--- src/rtl/calendar_ctrl.sv ---
// rtl/calendar_ctrl.sv - calendar sequencer: day carry cascade, set-mode FSM, display bus arbitration
//
// Purpose:
//   Turns the midnight carry into cascaded date/month/year step pulses, runs the
//   user set-mode FSM (RUN -> SET_DATE -> SET_MONTH -> SET_YEAR -> RUN) that drives
//   each counter's load strobe and load data, and arbitrates the shared display
//   databus so that exactly one counter enable is high every cycle.
//
// Configuration:
//   TICK_DEFER_EN - when defined, a day_tick arriving while editing is remembered
//                   and applied in the first RUN cycle after the edit ends; when
//                   undefined, such a tick is dropped.
//
// Ports:
//   clk, rst_n                         clock, synchronous active-low reset
//   day_tick                           midnight carry pulse from the hours counter
//   btn_mode, btn_inc                  debounced button pulses
//   cur_date[4:0], cur_month[3:0],
//   cur_year[6:0]                      current calendar counter values
//   date_step, month_step, year_step   registered advance pulses
//   date_ld, month_ld, year_ld         registered load strobes
//   ld_data[6:0]                       load value, valid with any *_ld
//   date_en, month_en, year_en         one-hot databus enables
//   editing                            high in any SET state

module calendar_ctrl #(
  parameter int DAYS_PER_MONTH = 30,
  parameter int MONTHS         = 12,
  parameter int YEAR_MAX       = 99,
  parameter int SCAN_DIV       = 1000,
  parameter int TIMEOUT        = 5000
) (
  input  logic       clk,
  input  logic       rst_n,
  input  logic       day_tick,
  input  logic       btn_mode,
  input  logic       btn_inc,
  input  logic [4:0] cur_date,
  input  logic [3:0] cur_month,
  input  logic [6:0] cur_year,
  output logic       date_step,
  output logic       month_step,
  output logic       year_step,
  output logic       date_ld,
  output logic       month_ld,
  output logic       year_ld,
  output logic [6:0] ld_data,
  output logic       date_en,
  output logic       month_en,
  output logic       year_en,
  output logic       editing
);

  localparam int TW = (TIMEOUT  > 2) ? $clog2(TIMEOUT)  : 1;
  localparam int SW = (SCAN_DIV > 2) ? $clog2(SCAN_DIV) : 1;

  typedef enum logic [1:0] {
    S_RUN       = 2'd0,
    S_SET_DATE  = 2'd1,
    S_SET_MONTH = 2'd2,
    S_SET_YEAR  = 2'd3
  } state_t;

  localparam logic [1:0] F_DATE  = 2'd0;
  localparam logic [1:0] F_MONTH = 2'd1;
  localparam logic [1:0] F_YEAR  = 2'd2;

  state_t        state_q, state_d;
  logic [6:0]    edit_q, edit_d;
  logic [TW-1:0] to_q, to_d;
  logic [SW-1:0] scan_q, scan_d;
  logic [1:0]    field_q, field_d;
  logic          date_step_q, date_step_d;
  logic          month_step_q, month_step_d;
  logic          year_step_q, year_step_d;
  logic          date_ld_q, date_ld_d;
  logic          month_ld_q, month_ld_d;
  logic          year_ld_q, year_ld_d;
  logic [6:0]    ld_data_q, ld_data_d;
`ifdef TICK_DEFER_EN
  logic          pend_q, pend_d;
`endif

  logic          tick_run;
  logic [6:0]    edit_inc;

  // Increment of the field under edit, wrapping at that field's limit.
  always_comb begin
    edit_inc = edit_q + 7'd1;
    case (state_q)
      S_SET_DATE:  if (edit_q >= 7'(DAYS_PER_MONTH)) edit_inc = 7'd1;
      S_SET_MONTH: if (edit_q >= 7'(MONTHS))         edit_inc = 7'd1;
      S_SET_YEAR:  if (edit_q >= 7'(YEAR_MAX))       edit_inc = 7'd0;
      default:     edit_inc = edit_q;
    endcase
  end

  always_comb begin
    state_d      = state_q;
    edit_d       = edit_q;
    to_d         = to_q;
    scan_d       = scan_q;
    field_d      = field_q;
    date_step_d  = 1'b0;
    month_step_d = 1'b0;
    year_step_d  = 1'b0;
    date_ld_d    = 1'b0;
    month_ld_d   = 1'b0;
    year_ld_d    = 1'b0;
    ld_data_d    = 7'd0;
    tick_run     = 1'b0;
`ifdef TICK_DEFER_EN
    pend_d       = pend_q;
`endif

    case (state_q)
      S_RUN: begin
        to_d = '0;
        // Scan rotation of the display field.
        if (scan_q == SW'(SCAN_DIV - 1)) begin
          scan_d  = '0;
          field_d = (field_q == F_YEAR) ? F_DATE : field_q + 2'd1;
        end else begin
          scan_d = scan_q + SW'(1);
        end
        if (btn_mode) begin
          // A tick in the entry cycle would produce a step while already
          // editing, so it is treated like a tick arriving in SET.
          state_d = S_SET_DATE;
          edit_d  = {2'b00, cur_date};
`ifdef TICK_DEFER_EN
          pend_d  = pend_q | day_tick;
`endif
        end else begin
`ifdef TICK_DEFER_EN
          tick_run = day_tick | pend_q;
          pend_d   = 1'b0;
`else
          tick_run = day_tick;
`endif
        end
      end

      default: begin
        // Editing: the edited field owns the bus; rotation restarts at date.
        scan_d  = '0;
        field_d = F_DATE;
`ifdef TICK_DEFER_EN
        if (day_tick) pend_d = 1'b1;
`endif
        if (btn_mode) begin
          to_d      = '0;
          ld_data_d = edit_q;
          case (state_q)
            S_SET_DATE: begin
              date_ld_d = 1'b1;
              state_d   = S_SET_MONTH;
              edit_d    = {3'b000, cur_month};
            end
            S_SET_MONTH: begin
              month_ld_d = 1'b1;
              state_d    = S_SET_YEAR;
              edit_d     = cur_year;
            end
            default: begin
              year_ld_d = 1'b1;
              state_d   = S_RUN;
            end
          endcase
        end else if (btn_inc) begin
          to_d   = '0;
          edit_d = edit_inc;
        end else if (to_q == TW'(TIMEOUT - 1)) begin
          // Abandon the edit without loading the current field.
          to_d    = '0;
          state_d = S_RUN;
        end else begin
          to_d = to_q + TW'(1);
        end
      end
    endcase

    if (tick_run) begin
      date_step_d  = 1'b1;
      month_step_d = (cur_date == 5'(DAYS_PER_MONTH));
      year_step_d  = (cur_date == 5'(DAYS_PER_MONTH)) && (cur_month == 4'(MONTHS));
    end
  end

  always_ff @(posedge clk) begin
    if (!rst_n) begin
      state_q      <= S_RUN;
      edit_q       <= 7'd0;
      to_q         <= '0;
      scan_q       <= '0;
      field_q      <= F_DATE;
      date_step_q  <= 1'b0;
      month_step_q <= 1'b0;
      year_step_q  <= 1'b0;
      date_ld_q    <= 1'b0;
      month_ld_q   <= 1'b0;
      year_ld_q    <= 1'b0;
      ld_data_q    <= 7'd0;
`ifdef TICK_DEFER_EN
      pend_q       <= 1'b0;
`endif
    end else begin
      state_q      <= state_d;
      edit_q       <= edit_d;
      to_q         <= to_d;
      scan_q       <= scan_d;
      field_q      <= field_d;
      date_step_q  <= date_step_d;
      month_step_q <= month_step_d;
      year_step_q  <= year_step_d;
      date_ld_q    <= date_ld_d;
      month_ld_q   <= month_ld_d;
      year_ld_q    <= year_ld_d;
      ld_data_q    <= ld_data_d;
`ifdef TICK_DEFER_EN
      pend_q       <= pend_d;
`endif
    end
  end

  // Bus enables come straight from state/field flops so they are one-hot
  // in every cycle, including the reset cycle.
  always_comb begin
    date_en  = 1'b0;
    month_en = 1'b0;
    year_en  = 1'b0;
    case (state_q)
      S_SET_DATE:  date_en  = 1'b1;
      S_SET_MONTH: month_en = 1'b1;
      S_SET_YEAR:  year_en  = 1'b1;
      default: begin
        case (field_q)
          F_MONTH: month_en = 1'b1;
          F_YEAR:  year_en  = 1'b1;
          default: date_en  = 1'b1;
        endcase
      end
    endcase
  end

  assign editing    = (state_q != S_RUN);
  assign date_step  = date_step_q;
  assign month_step = month_step_q;
  assign year_step  = year_step_q;
  assign date_ld    = date_ld_q;
  assign month_ld   = month_ld_q;
  assign year_ld    = year_ld_q;
  assign ld_data    = ld_data_q;

endmodule

--- config.mk ---
export PLATFORM = ihp-sg13g2
export DESIGN_NAME = calendar_ctrl
export DESIGN_NICKNAME = d
export VERILOG_FILES = /design/src/rtl/calendar_ctrl.sv
export SDC_FILE = /design/constraint.sdc
export NUM_CORES = 1
export LEC_CHECK = 0
export BUFFER_PORTS_ARGS = -buffer_cell sg13g2_buf_2
export CAP_MARGIN = 15
export CELL_PAD_IN_SITES_DETAIL_PLACEMENT = 0
export CELL_PAD_IN_SITES_GLOBAL_PLACEMENT = 1
export CORE_ASPECT_RATIO = 0.5
export CORE_MARGIN = 20
export CORE_UTILIZATION = 45
export CTS_BUF_LIST = sg13g2_buf_8 sg13g2_buf_16
export CTS_CLUSTER_DIAMETER = 80
export CTS_CLUSTER_SIZE = 8
export DETAILED_ROUTE_END_ITERATION = 16
export HOLD_SLACK_MARGIN = 0.03
export MAX_ROUTING_LAYER = Metal4
export PLACE_DENSITY = 0.82
export RECOVER_POWER = 50
export SYNTH_ARGS = -nofsm -noshare
export SYNTH_HDL_FRONTEND = slang
export SYNTH_SLANG_ARGS = --single-unit
export TNS_END_PERCENT = 10
--- constraint.sdc ---
create_clock -name clk -period 1.7 [get_ports clk]
set_input_delay 0.17 -clock clk [delete_from_list [all_inputs] [get_ports clk]]
set_output_delay 0.17 -clock clk [all_outputs]
set_load 0.01 [all_outputs]
==> results of run 1 <==
-- synth_stat cells --
library cell,n,area (um2)
or2_1,2,18.14
nand2_1,27,196.0
a221oi_1,4,58.06
and3_2,3,38.10
inv_1,12,65.32
and4_1,3,43.55
nand2_2,2,21.77
nor3_2,1,16.33
o21ai_1,20,181.4
nor2b_1,4,36.29
nor4_1,1,10.89
nand3_1,13,117.9
buf_1,4,29.03
buf_8,2,47.17
buf_4,2,29.03
or4_1,1,14.52
xnor2_1,8,116.1
nor2_2,2,21.77
nand2b_1,6,54.43
nor2_1,38,275.8
a22oi_1,2,21.70
mux2_1,4,72.58
or3_1,1,12.70
tiehi,1,7.258
and2_1,6,54.43
dfrbpq_1,47,2302
nand4_1,13,141.5
a21oi_1,13,117.9
inv_4,1,10.89
xor2_1,16,232.2
and3_1,1,12.70
buf_2,3,27.22
nor3_1,10,90.72
a21o_1,1,12.70
-- metrics by stage --
step,util [%],worst slack [ns]
floorplan,-,0.6395
global placement,53.38,0.4820
detailed placement,53.38,0.4682
CTS,55.65,0.4583
global route,55.25,0.1976
finish,55.25,0.3097
-- path summary, 6_finish.rpt --
| check | depth (start not counted) | start | endpoint | slack, ns |
|---|---|---|---|---|
| max | 6 | state_q[0]$_SDFFE_PN0P_ | edit_q[4]$_SDFFE_PN0P_ | 0.31 |
| min reg2reg | 1 | scan_q[0]$_SDFF_PP0_ | scan_q[0]$_SDFF_PP0_ | 0.29 |
| min | 2 | cur_date[0] | month_step$_SDFF_PN0_ | 0.15 |
| max reg2reg | 6 | state_q[0]$_SDFFE_PN0P_ | edit_q[4]$_SDFFE_PN0P_ | 0.31 |
-- logic make-up after synthesis --
group,count (synthesis),synth area share [%]
other,1,0.1610
AOI/OAI and AO/OA,40,8.691
buffers and inverters,24,4.628
DFF,47,51.07
and+or+nand+nor,134,26.12
xor gates and xnor gates,24,7.726
muxes,4,1.610
-- sequential cells by signal (all words and copies together), names as in the netlist --
| name | flops |
|---|---|
| date_ld | 1 |
| date_step | 1 |
| edit_q | 7 |
| field_q | 2 |
| ld_data | 7 |
| month_ld | 1 |
| month_step | 1 |
| scan_q | 10 |
| state_q | 2 |
| to_q | 13 |
| year_ld | 1 |
| year_step | 1 |
-- routing by layer --
layer | global-route usage [%] | part of all wire (%)
Metal2 | 13.16 | 55
Metal3 | 8.463 | 43
Metal4 | 0 | 2.6
Metal5 | - | 0
-- final cells by class --
type | count | area (um2) | area share (%)
Timing Repair Buffer | 48 | 388.3 | 7.319
Tie cell | 47 | 341.1 | 6.430
Clock inverter | 1 | 5.443 | 0.1026
Multi-Input combinational cell | 202 | 1980 | 37.31
Sequential cell | 47 | 2302 | 43.40
Inverter | 13 | 76.20 | 1.436
Clock buffer | 9 | 212.3 | 4.001
-- power by group through the flow --
| stage | clock network [mW] | logic [mW] | registers, mW |
|---|---|---|---|
| after floorplan | 0 | 0.114 | 1.56 |
| after global routing | 0.716 | 0.179 | 1.55 |
| after CTS | 0.680 | 0.160 | 1.55 |
| after global placement | 0 | 0.159 | 1.56 |
| after detailed placement | 0 | 0.159 | 1.56 |
| final | 0.654 | 0.160 | 1.55 |
==> run summary, run 1 <==
For this block, the via count after detailed routing is 2040. The detail-routed net length per standard cell came out at 20.57 um. For the max-fanout violation count, the log shows 0. The tools report the count of final setup violators as 0.

The critical path in this run is classified as reg -> reg. For the required time of the critical path, the log shows 1.73 ns. STA classifies the critical path startpoint as a register.

After synthesis the cells add up to 0.004509 mm2. For the wire length of the first global-routing pass, the log shows 12340 um. The delay of the slowest critical-path stage came out at 0.40 ns. Between clock sinks in the finished design, the worst skew comes to 0.003604 ns. Deepest clock path buffer count: 2. The number of gates resized after CTS was 0.

Counting the fill cells in the layout gives 552. Sequential cells were found to cover 51.07% of the synthesized design area. The leftover overflow at the end of global routing is 0, and the DRC violation count after routing is 0. For the final hold violation count, the log shows 0.

The congestion estimate from routability-driven global placement came to 0.5887. For the worst-skew pair, the clock arrives at the later sink with an insertion delay of 0.17 ns. The tools report the reported max-cap violation count as 0. Summed over all layers, the routed wires come to 7548 um. The routed design uses 194 um of Metal4 wire. Summed over all cells, the static leakage comes to 288.0 nW.

For this block, the initial DRC count from the detailed router was 82. For the post-route total power, the log shows 2.365 mW. Entering global routing, the biggest net connects 9 pins. Power spread over the standard cell area amounts to 445.7 mW/mm2.

For this run, the top clock speed supported by timing is 719.3 MHz. The share of the cycle needed by the critical path after routing works out to 81.78%. The share of power burned in combinational logic is 6.8%, and the worst-path maximum fanout is 8. After legalization and detailed placement, the total HPWL measured 6025 um. The die is 181.6 um wide. Hold timing on the final database bottoms out at a slack of 0.1519 ns. Share of power burned in registers: 65.6%. The area enclosed by the die boundary was 0.02011 mm2; the final critical-path required period was 1.390 ns. The final instance area came out at 0.005305 mm2. STA puts the critical path data arrival time at 1.42 ns. The floorplan step set the die height to 110.8 um. The number of clock buffers added by TritonCTS is 9. The total count of max-transition violations in the final report was 0; the number of clock sinks seen by CTS was 47. After the last flow step, the layout net total stands at 389.

Wire segments on Metal3 add up to 3208 um in the final route. The sum of buffers and inverters on the critical path is 1. The top cell types in the final layout, fill and taps aside, are dfrbpq_1 (47), tiehi (47), nor2_1 (39), nand2_1 (27), buf_1 (26). The library cell contributing the largest single delay on the critical path is nor2_1. The tools report the clock share of power as 27.7%. The synthesis-to-finish area growth is 17.67%. Average vias per placed instance: 5.559. The endpoint class of the critical path is a register. For the core area, the log shows 0.009602 mm2. In this run the tool buffered the top-level ports with 37 buffer cells. Setup repair after global routing left no endpoint under its margin. The critical path goes through nor2_1, inv_4, a21o_1, nand2_2, nand2_1, a221oi_1. The post-route non-filler standard cell count came out at 367. The H-tree was split into 3 levels. CTS root buffer: buf_8. After detailed routing, the wire length on Metal2 is 4144 um. Net switching is 16.22% of the power. The flow inserted 0 tap cells. The fraction of final layout cells with drive strength greater than 1 is 10.35%.

TritonCTS built the clock tree. The tools report the count of unique library cells instantiated by Yosys as 34. Global routing used 7.335% of the available tracks across all layers.

The post-route antenna net violation count was 0. The synthesized design contains 47 register bits. The min-delay analysis places its worst path in the category in -> reg.

The run gives 0 as the initial antenna violation count. The hold-fix buffer count after cts was 0; the maximum ir drop on the vdd rail was 0.003364 V. In this run the core area contains 18 standard-cell rows. Post-CTS timing repair inserted 0 buffers for setup. The tools report the diode insertion count for antenna repair as 0.

Once placement completed, the tool counted placed cells totaling 357. The total iterations of the first detailed-routing run was 4; the clock-pin transition on the worst setup and hold timing paths was 0.03 ns. The logs give 0.3836 mW for the net switching power of the design and 274 for the gate count after technology mapping. The cell-internal power is 1.981 mW, and the warning count from the yosys run is 1. The initial utilization of the core area, before any placement, comes to 46.96%. The pin slew with the least headroom to its limit was 0.4830 ns. The largest delay contributor family on the critical path was simple AND/OR/NAND/NOR gates. During I/O placement, the number of pins put on the boundary was 38. Once placement finished, the instance area stood at 0.005126 mm2. The run finished with clean final reports. The post-synthesis area per instance is 16.46 um2, and the setup TNS is 0 ns.

The worst slew margin relative to its limit is 80.74%. The via count of the first global-routing pass came out at 2090.
Power figures use the tool's default switching activity.
==> run 2, diff against run 1 <==
ABC_AREA = 1   (was default)
CORE_UTILIZATION = 40   (was 45)
PLACE_DENSITY = 0.79   (was 0.82)
clock period = 1.26 ns   (was 1.7 ns; I/O delays follow)
==> run 2 against run 1 <==
  * Count of clock-buffer cells in the layout is the same
  * Synthesized cell count grew 8.0%
  * Flip-flop and latch count is the same
  * Combinational power grew 27%
==> run summary, run 2 <==
The run finished with clean final reports. The clock network latency to the later pin of the worst-skew pair was 0.18 ns (about the same); the sum of net half-perimeters after detailed placement was 6241 um (+3.6%). The count of nets after finishing came out at 419 (+7.7%). The flip-flop and latch count after synthesis came out at 47 (unchanged). The class of the most critical hold timing path was in -> reg. The tools report the area of combinational cells with multiple inputs as 0.001765 mm2 (-11%). By area the synthesized netlist is led by dfrbpq_1 (53%), nand2_1 (8.2%), nor2_1 (8.2%), nor3_1 (5.9%), inv_1 (4.9%). The area enclosed by the die boundary came out at 0.02119 mm2 (+5.4%). The count of unique library cells instantiated by Yosys was 28 (-18%); the worst hold path cell count was 2 (unchanged). The max-fanout violation count is 0 (unchanged). The total iterations of the first detailed-routing run is 4 (unchanged), and the I/O pin count is 38 (unchanged). For the hold-fix buffer count after cts, the log shows 0 (unchanged). The logs give 0 (unchanged) for the count of final setup violators and 0.009961 mm2 (+3.7%) for the core area. The final wirelength is 7780 um (+3.1%), and the required time of the critical path is 1.31 ns (-0.42 ns). For the all-layer global routing usage, the log shows 7.302% (-0.032 points). Number of inserted filler cells in the final layout: 604 (+9.4%). CTS placed an instance of buf_8 at the clock tree root.

TritonCTS built the clock tree. The tools report the final hold violation count as 0 (unchanged). The most used flip-flop cell after synthesis is dfrbpq_1. Die width: 186.8 um (+2.9%).

The largest registers in the layout are to_q: 13 flops, scan_q: 10 flops. Post-synthesis area per instance: 14.57 um2 (-11%). The warning count from the yosys run is 1 (unchanged). The number of well taps is 0 (unchanged).

The pin slew with the least headroom to its limit came out at 0.2487 ns (-0.2343 ns). The worst path setup slack after routing is 0.09503 ns (-0.2147 ns). The critical path data arrival time was 1.22 ns (-0.20 ns). The pin count of the biggest net entering global routing is 9 (unchanged), and the clock-pin transition on the worst setup and hold timing paths is 0.03 ns (about the same). Total CTS buffers: 9 (unchanged). In this run the critical register-to-register path is launched from state_q[0]$_SDFFE_PN0P_. The post-route total power is 3.173 mW (+34%).

The routed via count was 2046 (+0.29%). The number of cells traversed by the worst register-to-register path works out to 6 (unchanged). The total power divided by cell area works out to 603.1 mW/mm2 (+35%). Number of H-tree levels: 3 (unchanged). Flip-flop count of the largest register after layout: 13 (unchanged). In the synthesized netlist, the cells that appear most often are nand2_1 (49), nor2_1 (49), dfrbpq_1 (47). For the diode insertion count for antenna repair, the log shows 0 (unchanged). The run gives 0 (unchanged) as the initial antenna violation count. Of all cell types, the one taking the most synthesized area is dfrbpq_1.

The number of buffers inserted by port buffering was 37 (unchanged). The DRC violation count after routing was 0 (unchanged); the gate count after technology mapping was 296 (+8.0%). Register name with the most flops: to_q. The core utilization of the finished layout was 52.82% (-2.4 points). The tools report the via count of the first global-routing pass as 2106 (+0.77%). For the total count of max-transition violations in the final report, the log shows 0 (unchanged). The logs give 0 (unchanged) for the leftover overflow at the end of global routing and 105 (+28%) for the DRC violation total after the first TritonRoute iteration.

The run gives 0.002302 mm2 (unchanged) as the footprint of the flip-flops and latches. The reported max-cap violation count came out at 0 (unchanged). The wire length of the first global-routing pass was 12270 um (-0.58%). The run gives 0.1 ns (-0.21 ns) as the slack of the worst reg-to-reg path.

Placed cell area: 0.005031 mm2 (-1.8%). The worst slack after detailed placement came out at 0.06795 ns (-0.4002 ns). The fraction of final layout cells with drive strength greater than 1 is 12.09% (+1.7 points), and the detail-routed net length per standard cell is 19.60 um (-4.7%). The post-route antenna net violation count is 0 (unchanged), and the fmax is 858.4 MHz (+19%).

The tools report the maximum ir drop on the vdd rail as 0.03739 V (+1000%). The final critical-path required period was 1.165 ns (-0.2253 ns). The worst hold path begins at cur_date[0]. The run gives 0.002788 ns (-0.0008163 ns) as the clock tree skew after final layout. The overall die height is 113.4 um (+2.4%), and the netlist area before placement is 0.004313 mm2 (-4.3%). The run gives 47 (unchanged) as the number of clock sinks seen by CTS. The worst slew margin relative to its limit is 90.08% (+9.3 points). For the site row count, the log shows 18 (unchanged). Leaving out fill and tap cells, the most frequent cells in the layout are nand2_1 (48), nor2_1 (48), dfrbpq_1 (47), tiehi (47), inv_1 (40). The portion of synthesized cell area occupied by the leading cell type was 53.39% (+2.3 points). In this run the worst setup path begins at state_q[0]$_SDFFE_PN0P_.

Endpoint class of the critical path: a register. For the deepest clock path buffer count, the log shows 2 (unchanged). Kind of critical path: reg -> reg. The run gives 0.005262 mm2 (-0.82%) as the final instance area. The final weighted congestion in routability-driven placement was 0.5937 (+0.85%); the proportion of synthesized chip area in sequential cells was 53.39% (+2.3 points). The leakage dissipation was 308.5 nW (+7.1%); the synthesis-to-finish area growth was 22.00%. The tools report the initial core utilization as 43.30% (-3.7 points).

The worst-path maximum fanout came out at 8 (unchanged). The average vias per placed instance was 5.154 (-7.3%). The share of the cycle needed by the critical path after routing works out to 92.46% (+11 points). The worst setup path is launched from a register.
[run 2: changes by cell type in the layout (fill, tap and decap cells not counted), moves of 5 or more]
cell	delta
o21ai_1	-6
a21oi_1	+6
and2_1	-5
nor3_1	+15
nand2_1	+21
xor2_1	-16
nor2_1	+9
xnor2_1	-8
nand4_1	-10
inv_1	+27
[run 2: per-stage QoR]
stage                     std cells   TNS [ns]  hold slack (ns)
after global routing            397  -0.002672          0.07441
final                           397          0          0.09260
after detailed placement        387          0           0.2692
after CTS                       397          0          0.07764
after floorplan                 342          0           0.1917
after global placement          387          0           0.2625
[run 2: final timing paths]
path,endpoint
setup / recovery,edit_q[3]$_SDFFE_PN0P_
hold / removal,month_step$_SDFF_PN0_
setup reg to reg,edit_q[3]$_SDFFE_PN0P_
hold reg to reg,scan_q[0]$_SDFF_PP0_
[run 2: kinds of logic after synthesis]
family,count (synthesis),synth area share [%]
buf+inv,46,6.353
simple gates,164,31.59
compound gates,38,8.497
flops,47,53.39
other cells,1,0.1683
[run 2: area by class of cell]
| cell class | instances | area share, % |
|---|---|---|
| Clock buffer | 9 | 4.034 |
| Tie cell | 47 | 6.483 |
| Multi-Input combinational cell | 202 | 33.55 |
| Inverter | 40 | 4.172 |
| Timing Repair Buffer | 51 | 7.897 |
| Sequential cell | 47 | 43.76 |
| Clock inverter | 1 | 0.1034 |
[run 2: repair_timing]
action,CTS,global route
resized for setup,0,6
setup endpoints to repair,0,8
setup buffers,0,0
[run 2: routing by layer]
| metal | GRT usage, % | wire length (um) | vias to the layer above |
|---|---|---|---|
| Metal1 | - | - | 1151 |
| Metal5 | - | 0 | - |
| Metal4 | 0 | 160 | 0 |
| Metal2 | 13.02 | 4396 | 869 |
| Metal3 | 8.510 | 3222 | 26 |
[run 2: critical path: stages (launching register included)]
cell      delay [ns]
dfrbpq_1        0.29
nand2_1         0.17
nand2_1         0.06
nand2_1         0.22
buf_1           0.16
o21ai_1         0.09
a21oi_1         0.04
[run 2: power breakdown]
group          total (mW)  internal, mW  switching [mW]
clock network       0.892         0.527           0.365
registers            2.08          2.06          0.0182
logic               0.203        0.0733           0.130
total                3.17          2.66           0.512
